**config.mk**
```make
export PLATFORM = asap7
export DESIGN_NAME = uart_rx_fifo
export DESIGN_NICKNAME = d
export VERILOG_FILES = /design/src/rtl/uart_rx_fifo.sv
export SDC_FILE = /design/constraint.sdc
export NUM_CORES = 1
export LEC_CHECK = 0
export BUFFER_PORTS_ARGS = -buffer_cell BUFx2_ASAP7_75t_R
export CORE_ASPECT_RATIO = 1.75
export CORE_MARGIN = 0.5
export CORE_UTILIZATION = 50
export CORNER = TC
export DETAILED_ROUTE_END_ITERATION = 10
export PLACE_DENSITY = 0.69
export SYNTH_ARGS = -nofsm -noshare
export SYNTH_HDL_FRONTEND = slang
export SYNTH_SLANG_ARGS = --single-unit
```
**constraint.sdc**
```tcl
# times in ps, capacitances in fF
create_clock -name clk -period 360 [get_ports clk]
set_input_delay 72 -clock clk [delete_from_list [all_inputs] [get_ports clk]]
set_output_delay 72 -clock clk [all_outputs]
set_load 2 [all_outputs]
```
**src/rtl/uart_rx_fifo.sv**
```systemverilog
// rtl/uart_rx_fifo.sv - UART receiver with parity check and FWFT receive FIFO
//
// Purpose:
//   Oversampling UART receiver (CLKS_PER_BIT clocks per bit). Each frame
//   contains a start bit, DATA_BITS data bits, an optional parity bit and a
//   stop bit. Good frames are pushed into a first-word-fall-through FIFO
//   together with their parity-error tag.
//
// Ports:
//   clk        in   sole clock, rising edge
//   btn        in   synchronous active-low reset
//   uart_rx    in   asynchronous serial line, idle high
//   rx_data    out  FIFO head data word (0 while empty)
//   rx_perr    out  parity-error tag of FIFO head word (0 while empty)
//   rx_valid   out  FIFO non-empty
//   rx_ready   in   consumer accepts head word (pop on rx_valid & rx_ready)
//   frame_err  out  one-cycle pulse when a stop bit samples low
//   overflow   out  sticky: a word was dropped because the FIFO was full
//   fifo_count out  number of entries held

module uart_rx_fifo #(
  parameter int CLKS_PER_BIT = 8,
  parameter int DATA_BITS    = 8,
  parameter int PARITY       = 0,
  parameter int MSB_FIRST    = 0,
  parameter int FIFO_DEPTH   = 4
) (
  input  logic                          clk,
  input  logic                          btn,
  input  logic                          uart_rx,
  output logic [DATA_BITS-1:0]          rx_data,
  output logic                          rx_perr,
  output logic                          rx_valid,
  input  logic                          rx_ready,
  output logic                          frame_err,
  output logic                          overflow,
  output logic [$clog2(FIFO_DEPTH):0]   fifo_count
);

  localparam int CW = $clog2(CLKS_PER_BIT);
  localparam int IW = $clog2(DATA_BITS);
  localparam int AW = $clog2(FIFO_DEPTH);

  localparam logic [CW-1:0] CNT_HALF = CW'(CLKS_PER_BIT / 2 - 1);
  localparam logic [CW-1:0] CNT_LAST = CW'(CLKS_PER_BIT - 1);
  localparam logic [IW-1:0] IDX_LAST = IW'(DATA_BITS - 1);
  localparam logic [AW:0]   CNT_FULL = (AW + 1)'(FIFO_DEPTH);

  typedef enum logic [2:0] {
    S_IDLE,
    S_START,
    S_DATA,
    S_PARITY,
    S_STOP,
    S_WAIT_IDLE
  } state_t;

  // ---------------------------------------------------------------------
  // Input synchronizer; both flops reset to the idle line level so a reset
  // never manufactures a falling edge.
  // ---------------------------------------------------------------------
  logic r_sync1;
  logic r_sync2;
  logic w_rxs;

  always_ff @(posedge clk) begin
    if (!btn) begin
      r_sync1 <= 1'b1;
      r_sync2 <= 1'b1;
    end else begin
      r_sync1 <= uart_rx;
      r_sync2 <= r_sync1;
    end
  end

  assign w_rxs = r_sync2;

  // ---------------------------------------------------------------------
  // Receiver FSM
  // ---------------------------------------------------------------------
  state_t          r_state;
  state_t          w_state_next;
  logic [CW-1:0]   r_clk_cnt;
  logic [IW-1:0]   r_bit_idx;
  logic [DATA_BITS-1:0] r_shift;
  logic            r_perr;

  logic w_half_tick;
  logic w_bit_tick;
  logic w_last_bit;

  assign w_half_tick = (r_clk_cnt == CNT_HALF);
  assign w_bit_tick  = (r_clk_cnt == CNT_LAST);
  assign w_last_bit  = (r_bit_idx == IDX_LAST);

  // State register
  always_ff @(posedge clk) begin
    if (!btn) begin
      r_state <= S_IDLE;
    end else begin
      r_state <= w_state_next;
    end
  end

  // Next-state logic
  always_comb begin
    w_state_next = r_state;
    case (r_state)
      S_IDLE: begin
        if (!w_rxs) begin
          w_state_next = S_START;
        end
      end
      S_START: begin
        // Mid-start-bit check rejects glitches shorter than half a bit.
        if (w_half_tick) begin
          w_state_next = w_rxs ? S_IDLE : S_DATA;
        end
      end
      S_DATA: begin
        if (w_bit_tick && w_last_bit) begin
          w_state_next = (PARITY != 0) ? S_PARITY : S_STOP;
        end
      end
      S_PARITY: begin
        if (w_bit_tick) begin
          w_state_next = S_STOP;
        end
      end
      S_STOP: begin
        // Returning to IDLE at the stop-bit centre leaves half a bit of
        // margin to catch a back-to-back start edge.
        if (w_bit_tick) begin
          w_state_next = w_rxs ? S_IDLE : S_WAIT_IDLE;
        end
      end
      S_WAIT_IDLE: begin
        if (w_rxs) begin
          w_state_next = S_IDLE;
        end
      end
      default: begin
        w_state_next = S_IDLE;
      end
    endcase
  end

  // Output / control decode
  logic w_push;
  logic w_frame_err;
  logic w_sample_data;
  logic w_sample_par;
  logic w_cnt_clear;

  always_comb begin
    w_push        = 1'b0;
    w_frame_err   = 1'b0;
    w_sample_data = 1'b0;
    w_sample_par  = 1'b0;
    w_cnt_clear   = 1'b0;
    case (r_state)
      S_IDLE: begin
        w_cnt_clear = 1'b1;
      end
      S_START: begin
        w_cnt_clear = w_half_tick;
      end
      S_DATA: begin
        w_sample_data = w_bit_tick;
        w_cnt_clear   = w_bit_tick;
      end
      S_PARITY: begin
        w_sample_par = w_bit_tick;
        w_cnt_clear  = w_bit_tick;
      end
      S_STOP: begin
        w_push      = w_bit_tick && w_rxs;
        w_frame_err = w_bit_tick && !w_rxs;
        w_cnt_clear = w_bit_tick;
      end
      S_WAIT_IDLE: begin
        w_cnt_clear = 1'b1;
      end
      default: begin
        w_cnt_clear = 1'b1;
      end
    endcase
  end

  assign frame_err = w_frame_err;

  // Bit-period counter
  always_ff @(posedge clk) begin
    if (!btn) begin
      r_clk_cnt <= '0;
    end else if (w_cnt_clear) begin
      r_clk_cnt <= '0;
    end else begin
      r_clk_cnt <= r_clk_cnt + CW'(1);
    end
  end

  // Data bit index; only meaningful while in DATA
  always_ff @(posedge clk) begin
    if (!btn) begin
      r_bit_idx <= '0;
    end else if (w_sample_data) begin
      r_bit_idx <= w_last_bit ? '0 : r_bit_idx + IW'(1);
    end else if (r_state != S_DATA) begin
      r_bit_idx <= '0;
    end
  end

  // Data shift register. LSB-first shifts right so the first bit lands in
  // bit 0 after DATA_BITS samples; MSB-first shifts left so it lands on top.
  always_ff @(posedge clk) begin
    if (!btn) begin
      r_shift <= '0;
    end else if (w_sample_data) begin
      if (MSB_FIRST != 0) begin
        r_shift <= {r_shift[DATA_BITS-2:0], w_rxs};
      end else begin
        r_shift <= {w_rxs, r_shift[DATA_BITS-1:1]};
      end
    end
  end

  // Parity error flag, cleared at the start of every frame so parity-less
  // configurations always tag words clean.
  always_ff @(posedge clk) begin
    if (!btn) begin
      r_perr <= 1'b0;
    end else if (r_state == S_START) begin
      r_perr <= 1'b0;
    end else if (w_sample_par) begin
      if (PARITY == 1) begin
        r_perr <= ~(^r_shift ^ w_rxs);
      end else begin
        r_perr <= ^r_shift ^ w_rxs;
      end
    end
  end

  // ---------------------------------------------------------------------
  // Receive FIFO (first-word-fall-through)
  // ---------------------------------------------------------------------
  logic [DATA_BITS:0] r_mem [FIFO_DEPTH];
  logic [AW-1:0]      r_wr_ptr;
  logic [AW-1:0]      r_rd_ptr;
  logic [AW:0]        r_count;
  logic               r_overflow;

  logic               w_full;
  logic               w_pop;
  logic               w_wr_en;
  logic [DATA_BITS:0] w_head;

  assign rx_valid = (r_count != '0);
  assign w_full   = (r_count == CNT_FULL);
  assign w_pop    = rx_valid && rx_ready;
  // A pop in the same cycle frees the slot, so a full FIFO still accepts.
  assign w_wr_en  = w_push && (!w_full || w_pop);

  always_ff @(posedge clk) begin
    if (w_wr_en) begin
      r_mem[r_wr_ptr] <= {r_perr, r_shift};
    end
  end

  always_ff @(posedge clk) begin
    if (!btn) begin
      r_wr_ptr   <= '0;
      r_rd_ptr   <= '0;
      r_count    <= '0;
      r_overflow <= 1'b0;
    end else begin
      if (w_wr_en) begin
        r_wr_ptr <= r_wr_ptr + AW'(1);
      end
      if (w_pop) begin
        r_rd_ptr <= r_rd_ptr + AW'(1);
      end
      case ({w_wr_en, w_pop})
        2'b10:   r_count <= r_count + (AW + 1)'(1);
        2'b01:   r_count <= r_count - (AW + 1)'(1);
        default: r_count <= r_count;
      endcase
      if (w_push && !w_wr_en) begin
        r_overflow <= 1'b1;
      end
    end
  end

  // Memory is not reset, so the head is masked while empty.
  assign w_head     = r_mem[r_rd_ptr];
  assign rx_data    = rx_valid ? w_head[DATA_BITS-1:0] : '0;
  assign rx_perr    = rx_valid & w_head[DATA_BITS];
  assign overflow   = r_overflow;
  assign fifo_count = r_count;

endmodule

```
==> impl_metrics.toml, run 1 <==
[clocking]
cts.reportedPaths.clkPinSlew_ps = 20
cts_tree = "built"
ctsHoldBuffers = 0
clock-sinks = 66
h-tree-depth = 3
worstSkewPairLatency_ps = 60
cts_root_buffer = "BUFx4"
cts_buffer_depth = 2
numCtsBuffers = 9

[floorplan]
die_area_sq_um = 115
pin_count = 19
num_rows = 47
die_w_um = 8.34
dieHeight_um = 13.8
core-area_sq_um = 92.5
initial_utilization_pct = 50.9

[power]
ir_drop_mv = 1.72
switching_share_pct = 22.1
p_clk_share_pct = 35.3
p_int_mw = 0.293
power_per_cell_area_mw_per_mm2 = 7380
p_sw_mw = 0.0833
leakage_nw = 52.2
p_seq_share_pct = 58.9
comb_power_share_pct = 5.8

[global_routing]
grt.busiest_layer = "M3"
grt_pass1_wl_um = 1190
grtUsageTotal_pct = 8.10
grt_pass1_vias = 2843
use_m4_pct = 2.61
use_m2_pct = 15.6
overflow = 0
m3_usage_pct = 18.1
grt_max_degree = 37

[synthesis]
netlist-cell-type-count = 27
syn_avg_cell_area_sq_um = 0.129
netlist_area_sq_um = 47.1
synth-seq-cells = 66
synth-seq-area-share_pct = 40.9
synthTopCellsByArea = "DFFHQNx1 41%, NAND2x1 12%, OA21x2 9.3%"
synth_top_area_share_pct = 40.9
yosys_warnings = 1
yosysTopAreaCell = "DFFHQNx1"
synth_cells = 366
syn-num-nets = 370

[min_path]
min_path_type = "input pin to register"
whs_path_depth = 2
hold_start = "uart_rx"
min_to = "r_sync1"

[sta]
fmax_mhz = 2870
maxSlewHeadroom_pct = 65.5
setup_viol = 0
fin_ws_ps = 11.2
worst_pin_slew_ps = 110
min_period_ps = 349
hold-worst-slack_ps = 33.2
tns_ps = 0
slew_viol_final = 0
rsz0062_at_grt = "false"
report.final.hold_viol_count = 0
fin_crit_sh_pct = 96.9
finClkSkew_ps = 3.41

[cells_and_area]
nNetsFinal = 383
area_growth_pct = 8.33
num-fill-cells = 518
post-route-util_pct = 55.2
antenna_cells = 0
multiInputGateArea_sq_um = 23.6
drive_gt1_share_pct = 39.4
fin_cells = 475
register_area_sq_um = 19.2

[place]
hpwlAfterDp_um = 515
io_buffers = 18
gp_congestion = 0.510
dp_slack_ps = 41.0
dpl.cell_count = 458

[route]
drcViolationCount = 0
wirelength_um = 716
detail_route.first_pass.iterations = 2
vias = 2929
wire_per_inst_um = 1.51
first_iter_violations = 40
antenna_left = 0
vias_per_cell = 6.17

[worst_setup_path]
cp-start-kind = "register"
reg2reg_slack_ps = 46
crit_fanout = 9
r2r-end = "r_mem[2][0]"
r2r-start = "r_clk_cnt[0]"
crit_arrival_ps = 277
worst-setup-path-type = "register to output port"
reg2reg_depth = 5
required_ps = 288
crit_path_end_kind = "output port"

[flow_run]
drv_cap = 0

[status]
status = "finished clean"
## cells by family (layout without fill, tap and decap cells)
group | after synthesis | count (layout) | synth area share [%]
AOI/OAI and AO/OA | 94 | 94 | 21.7
buffers and inverters | 68 | 83 | 9.04
xor gates and xnor gates | 11 | 11 | 3.74
DFF | 66 | 66 | 40.9
and+or+nand+nor | 127 | 127 | 24.7
## layout make-up
class | count | area share [%]
Clock buffer | 13 | 2.63
Multi-Input combinational cell | 232 | 46.3
Sequential cell | 66 | 37.7
Tap cell | 94 | 5.37
Timing Repair Buffer | 29 | 4.49
Inverter | 41 | 3.54
## power by group through the flow
stage                     Combinational (mW)  Clock (mW)  Sequential (mW)
final                                 0.0218       0.133            0.222
after global routing                  0.0230       0.142            0.222
after CTS                             0.0218       0.136            0.222
after detailed placement              0.0218           0            0.231
after global placement                0.0216           0            0.231
after floorplan                       0.0189           0            0.229
## cell usage in the layout (no fill, tap or decap), drive strengths merged
master,n
AND3,12
NAND2,65
AOI211,1
OA21,43
OR3,6
AND2,15
AOI21,11
OA211,27
DFFHQN,66
OAI21,6
XOR2,4
XNOR2,7
NOR2,5
AND5,1
INV,41
OR4,7
AO21,6
OR2,4
OR5,3
BUF,42
NAND3,1
AND4,8
## cell usage after synthesis (all sizes together)
cell type	count
OR4	7
OR3	6
AO21	6
XOR2	4
AND5	1
OR2	4
NAND2	65
AOI211	1
AOI21	11
NAND3	1
BUF	27
INV	41
OR5	3
XNOR2	7
AND3	12
OA21	43
AND2	15
OAI21	6
NOR2	5
DFFHQN	66
AND4	8
OA211	27
## critical path, stage by stage (launching register included)
cell      delay (ps)
DFFHQNx1          68
OR3x1             38
BUFx3             28
INVx1             15
AND5x1            42
BUFx2             23
## flip-flops by register name, indices dropped and copies added (netlist names), named ones only
register	count
r_rd_ptr	2
r_state	3
r_wr_ptr	2
r_mem	36
r_clk_cnt	3
r_shift	8
r_sync1	1
r_perr	1
overflow	1
fifo_count	3
r_sync2	1
r_bit_idx	3
## metal layers
layer	wire length, um	part of all wire (%)
M2	272	38
M3	398	56
M4	27	3.8
M5	18	2.5
M6	0	0
M7	0	0
## stage by stage
| step | total power, mW | cell area (sq um) |
|---|---|---|
| 4_1_cts | 0.380 | 50.7 |
| 5_1_grt | 0.387 | 51.0 |
| 6_report | 0.377 | 51.0 |
| 3_3_place_gp | 0.252 | 49.3 |
| 3_5_place_dp | 0.252 | 49.3 |
| 2_1_floorplan | 0.248 | 47.1 |
## how the worst max path moves through the flow
stage	startpoint	endpoint	depth (start not counted)
2_1_floorplan	r_clk_cnt[0]	r_mem[0][5]	9
3_3_place_gp	r_clk_cnt[0]	r_mem[2][8]	5
3_5_place_dp	r_clk_cnt[0]	r_mem[2][8]	5
4_1_cts	register	rx_data[6]	4
5_1_grt	r_clk_cnt[0]	frame_err	5
6_report	r_clk_cnt[0]	frame_err	5
## timing repair
item,CTS,global route
resized for setup,0,2
endpoints found under the setup margin,0,10
setup buffers,0,4
hold endpoints to repair,0,0
No activity file was read; power rests on OpenSTA's default activity.
==> inputs of run 2 (changes only) <==
Settings changed: CORE_UTILIZATION 50 to 53, PLACE_DENSITY 0.69 to 0.73.
==> impl_metrics.toml, run 2 (synthesis gave the netlist of run 1 again) <==
[sta]
tns_ps = 0
worst_pin_slew_ps = 114
hold-worst-slack_ps = 32.5
min_period_ps = 349
slew_viol_final = 0
setup_viol = 0
rsz0062_at_grt = "false"
maxSlewHeadroom_pct = 64.5
fmax_mhz = 2870
report.final.hold_viol_count = 0
fin_crit_sh_pct = 96.9
fin_ws_ps = 11.2
finClkSkew_ps = 3.49

[global_routing]
grt_pass1_vias = 2837
grt_pass1_wl_um = 1200
grt_max_degree = 37
overflow = 0
grtUsageTotal_pct = 8.52

[route]
drcViolationCount = 0
wire_per_inst_um = 1.49
vias = 2945
vias_per_cell = 6.27
antenna_left = 0
detail_route.first_pass.iterations = 4
wirelength_um = 699
first_iter_violations = 48

[worst_setup_path]
reg2reg_depth = 5
critPathBufInv = 3
cp-start-kind = "register"
crit_slowest_cell = "DFFHQNx1"
crit_fanout = 9
startpoint = "r_clk_cnt[1]"
crit_end = "frame_err"
worstPathCellList = "OR3x1 -> BUFx3 -> INVx1 -> AND5x1 -> BUFx2"
required_ps = 288
cp.depth = 5
crit_path_end_kind = "output port"
r2r-end = "r_mem[2][7]"
worst-setup-path-type = "register to output port"
r2r-start = "r_clk_cnt[1]"
crit_arrival_ps = 277
reg2reg_slack_ps = 50
cp_slowest_stage_delay_ps = 68
path_delay_family = "simple AND/OR/NAND/NOR gates"

[cells_and_area]
post-route-util_pct = 57.8
nNetsFinal = 381
final_cell_area_sq_um = 50.8
layout_commonest_cell = "DFFHQNx1"
area_growth_pct = 7.74
num-fill-cells = 517
fin_cells = 470
layout_common_cells = "66 x DFFHQNx1, 65 x NAND2x1, 43 x OA21x2, 41 x INVx1, 27 x OA211x2"
top_register = "r_mem"
reg_top3 = "r_mem x36, r_shift x8"
largest_reg_flops = 36
drive_gt1_share_pct = 38.6
antenna_cells = 0

[place]
io_buffers = 18
dpl.cell_count = 457
dp_slack_ps = 44.9
hpwlAfterDp_um = 506
gp_congestion = 0.512
placed_cell_area_sq_um = 49.3

[floorplan]
num_rows = 46
pin_count = 19
core-area_sq_um = 87.9
initial_utilization_pct = 53.6
die_area_sq_um = 109
die_w_um = 8.13
dieHeight_um = 13.5

[power]
leakage_nw = 51.8
power_mw = 0.377
power_per_cell_area_mw_per_mm2 = 7420
ir_drop_mv = 1.81

[clocking]
ctsHoldBuffers = 0
cts_tree = "built"
worstSkewPairLatency_ps = 61
cts.reportedPaths.clkPinSlew_ps = 19
clock-sinks = 66
cts_buffer_depth = 2
cts_root_buffer = "BUFx4"
numCtsBuffers = 9
h-tree-depth = 3

[min_path]
min_path_type = "input pin to register"

[flow_run]
drv_cap = 0

[status]
status = "finished clean"
## run 2: cell types whose count changed in the layout (fill, tap and decap cells not counted), sizes merged
cell	before	now
BUF	42	39
## run 2: routing by layer
metal	vias to the layer above	GRT usage, %	wire (um)
M2	1605	17.0	265
M5	0	3.41	19
M4	25	2.48	34
M6	0	0	0
M1	1234	-	-
M7	-	0	0
M3	81	18.4	379
## run 2: cell type report
| type | count | area, sq um | area share [%] |
|---|---|---|---|
| Multi-Input combinational cell | 232 | 23.6 | 46.5 |
| Sequential cell | 66 | 19.2 | 37.9 |
| Inverter | 41 | 1.79 | 3.53 |
| Timing Repair Buffer | 27 | 2.11 | 4.17 |
| Clock buffer | 12 | 1.31 | 2.59 |
| Tap cell | 92 | 2.68 | 5.29 |
## run 2: worst min path at each step
stage	startpoint	end	slack [ps]	depth (start not counted)
floorplan	r_sync1	r_sync2	46	1
global placement	r_sync1	r_sync2	47	1
detailed placement	r_sync1	r_sync2	47	1
CTS	uart_rx	r_sync1	31	2
global route	uart_rx	r_sync1	28	2
finish	uart_rx	r_sync1	32	2
## run 2: where the power goes
part / internal (mW) / switching [mW] / total, mW
Sequential: 0.219 / 0.00227 / 0.221
Combinational: 0.0102 / 0.0125 / 0.0228
Clock: 0.0643 / 0.0684 / 0.133
## run 2: worst register-to-register path, delay by kind of cell (launching register included)
kind,cells,stage delay [ps]
and+or+nand+nor,4,208
DFF,1,68
AOI/OAI and AO/OA,1,24
## run 2: what timing repair did
action,in CTS,in global routing
hold endpoints to repair,0,0
setup endpoints to repair,0,2
setup buffers,0,1
gates resized for setup,0,1
==> inputs of run 3 (changes only) <==
Settings changed: SETUP_SLACK_MARGIN set to 50.0.
==> impl_metrics.toml, run 3 (synthesis gave the netlist of run 1 again) <==
[flow_run]
drv_cap = 0

[route]
drcViolationCount = 0
vias_per_cell = 6.07
vias = 2921
m4WireLength_um = 38
first_iter_violations = 56
wire_per_inst_um = 1.51
antenna_left = 0
wl_m2_um = 265
wirelength_um = 725
detail_route.first_pass.iterations = 2
dr_wl_m3_um = 402

[global_routing]
grt_max_degree = 37
grt_pass1_wl_um = 1210
overflow = 0
grt_pass1_vias = 2815
grtUsageTotal_pct = 8.79

[worst_setup_path]
cp_slowest_stage_delay_ps = 56
crit_slowest_cell = "DFFHQNx1"
crit_arrival_ps = 252
worstPathCellList = "BUFx10 -> NAND2x1 -> OA211x2 -> OA21x2 -> BUFx2"
cp-start-kind = "register"
crit_path_end_kind = "output port"
required_ps = 288
crit_fanout = 36
worst-setup-path-type = "register to output port"

[place]
io_buffers = 18
placed_cell_area_sq_um = 49.8
hpwlAfterDp_um = 510
gp_congestion = 0.525

[cells_and_area]
layout_commonest_cell = "DFFHQNx1"
drive_gt1_share_pct = 43.7
largest_reg_flops = 36
num-fill-cells = 506
antenna_cells = 0
final_cell_area_sq_um = 52.9
reg_top3 = "r_mem x36, r_shift x8"
area_growth_pct = 12.2
register_area_sq_um = 19.3
multiInputGateArea_sq_um = 24.3
top_register = "r_mem"
layout_common_cells = "65 x DFFHQNx1, 58 x NAND2x1, 43 x OA21x2, 39 x INVx1, 27 x OA211x2"
nNetsFinal = 388

[status]
status = "finished clean"

[floorplan]
core-area_sq_um = 87.9
num_rows = 46
die_w_um = 8.13
pin_count = 19
initial_utilization_pct = 53.6
dieHeight_um = 13.5
die_area_sq_um = 109

[power]
ir_drop_mv = 1.76
leakage_nw = 56.1
power_per_cell_area_mw_per_mm2 = 7370

[clocking]
cts_buffer_depth = 2
cts_tree = "built"
clock-sinks = 66
ctsHoldBuffers = 0
cts_root_buffer = "BUFx4"
h-tree-depth = 3
worstSkewPairLatency_ps = 61
numCtsBuffers = 9
cts.reportedPaths.clkPinSlew_ps = 21

[sta]
maxSlewHeadroom_pct = 70.5
min_period_ps = 324
report.final.hold_viol_count = 0
finClkSkew_ps = 3.69
setup_viol = 0
fin_crit_sh_pct = 90.1
tns_ps = 0
hold-worst-slack_ps = 32.5
rsz0062_at_grt = "true"
fmax_mhz = 3080
worst_pin_slew_ps = 94.3
slew_viol_final = 0

[min_path]
min_path_type = "input pin to register"
## run 3: final timing paths
path                 from     endpoint  slack (ps)  cells past startpoint
max              register   rx_data[7]          36                      5
min               uart_rx      r_sync1          32                      2
max reg2reg  r_clk_cnt[2]  r_mem[2][4]          59                      7
min reg2reg       r_sync1      r_sync2          44                      1
## run 3: area by class of cell
cell class / instances / share of cell area (%)
inverters: 41 / 3.48
flip-flops and latches: 66 / 36.4
repair buffers: 34 / 5.93
multi-input cells: 232 / 46.0
clock inverters: 1 / 0.138
clock buffers: 15 / 2.90
well taps: 92 / 5.08
## run 3: what timing repair did
item / CTS / global route
endpoints found under the hold margin: 0 / 0
pin swaps: 3 / 3
setup buffers: 6 / 1
resized for setup: 10 / 7
setup endpoints to repair: 35 / 17
## run 3: per-layer routing
metal	part of all wire (%)	global-route usage, %
M2	37	16.4
M3	55	19.6
M4	5.2	3.09
M5	2.6	3.30
M6	0	0
M7	0	0
## run 3: power by group
group          switching, mW  internal [mW]  leakage (nW)
logic                 0.0127         0.0113          39.9
clock network         0.0729         0.0714          1.83
registers            0.00257          0.219          14.4
total                 0.0881          0.301          56.1
## run 3: stage by stage
| step | setup WS (ps) | power [mW] | util (%) | cells |
|---|---|---|---|---|
| final | 35.8 | 0.390 | 60.2 | 481 |
| after global routing | 28.0 | 0.400 | 60.2 | 481 |
| after CTS | 37.8 | 0.392 | 59.7 | 480 |
| after detailed placement | 26.1 | 0.253 | 56.7 | 458 |
| after global placement | 30.9 | 0.252 | 56.7 | 458 |
| after floorplan | 28.1 | 0.248 | - | 366 |
## run 3: worst max-delay path: cells and delay by family (launching register included)
family / cells / cell delay [ps]
simple gates: 1 / 12
compound gates: 2 / 60
flops: 1 / 56
buf+inv: 2 / 57
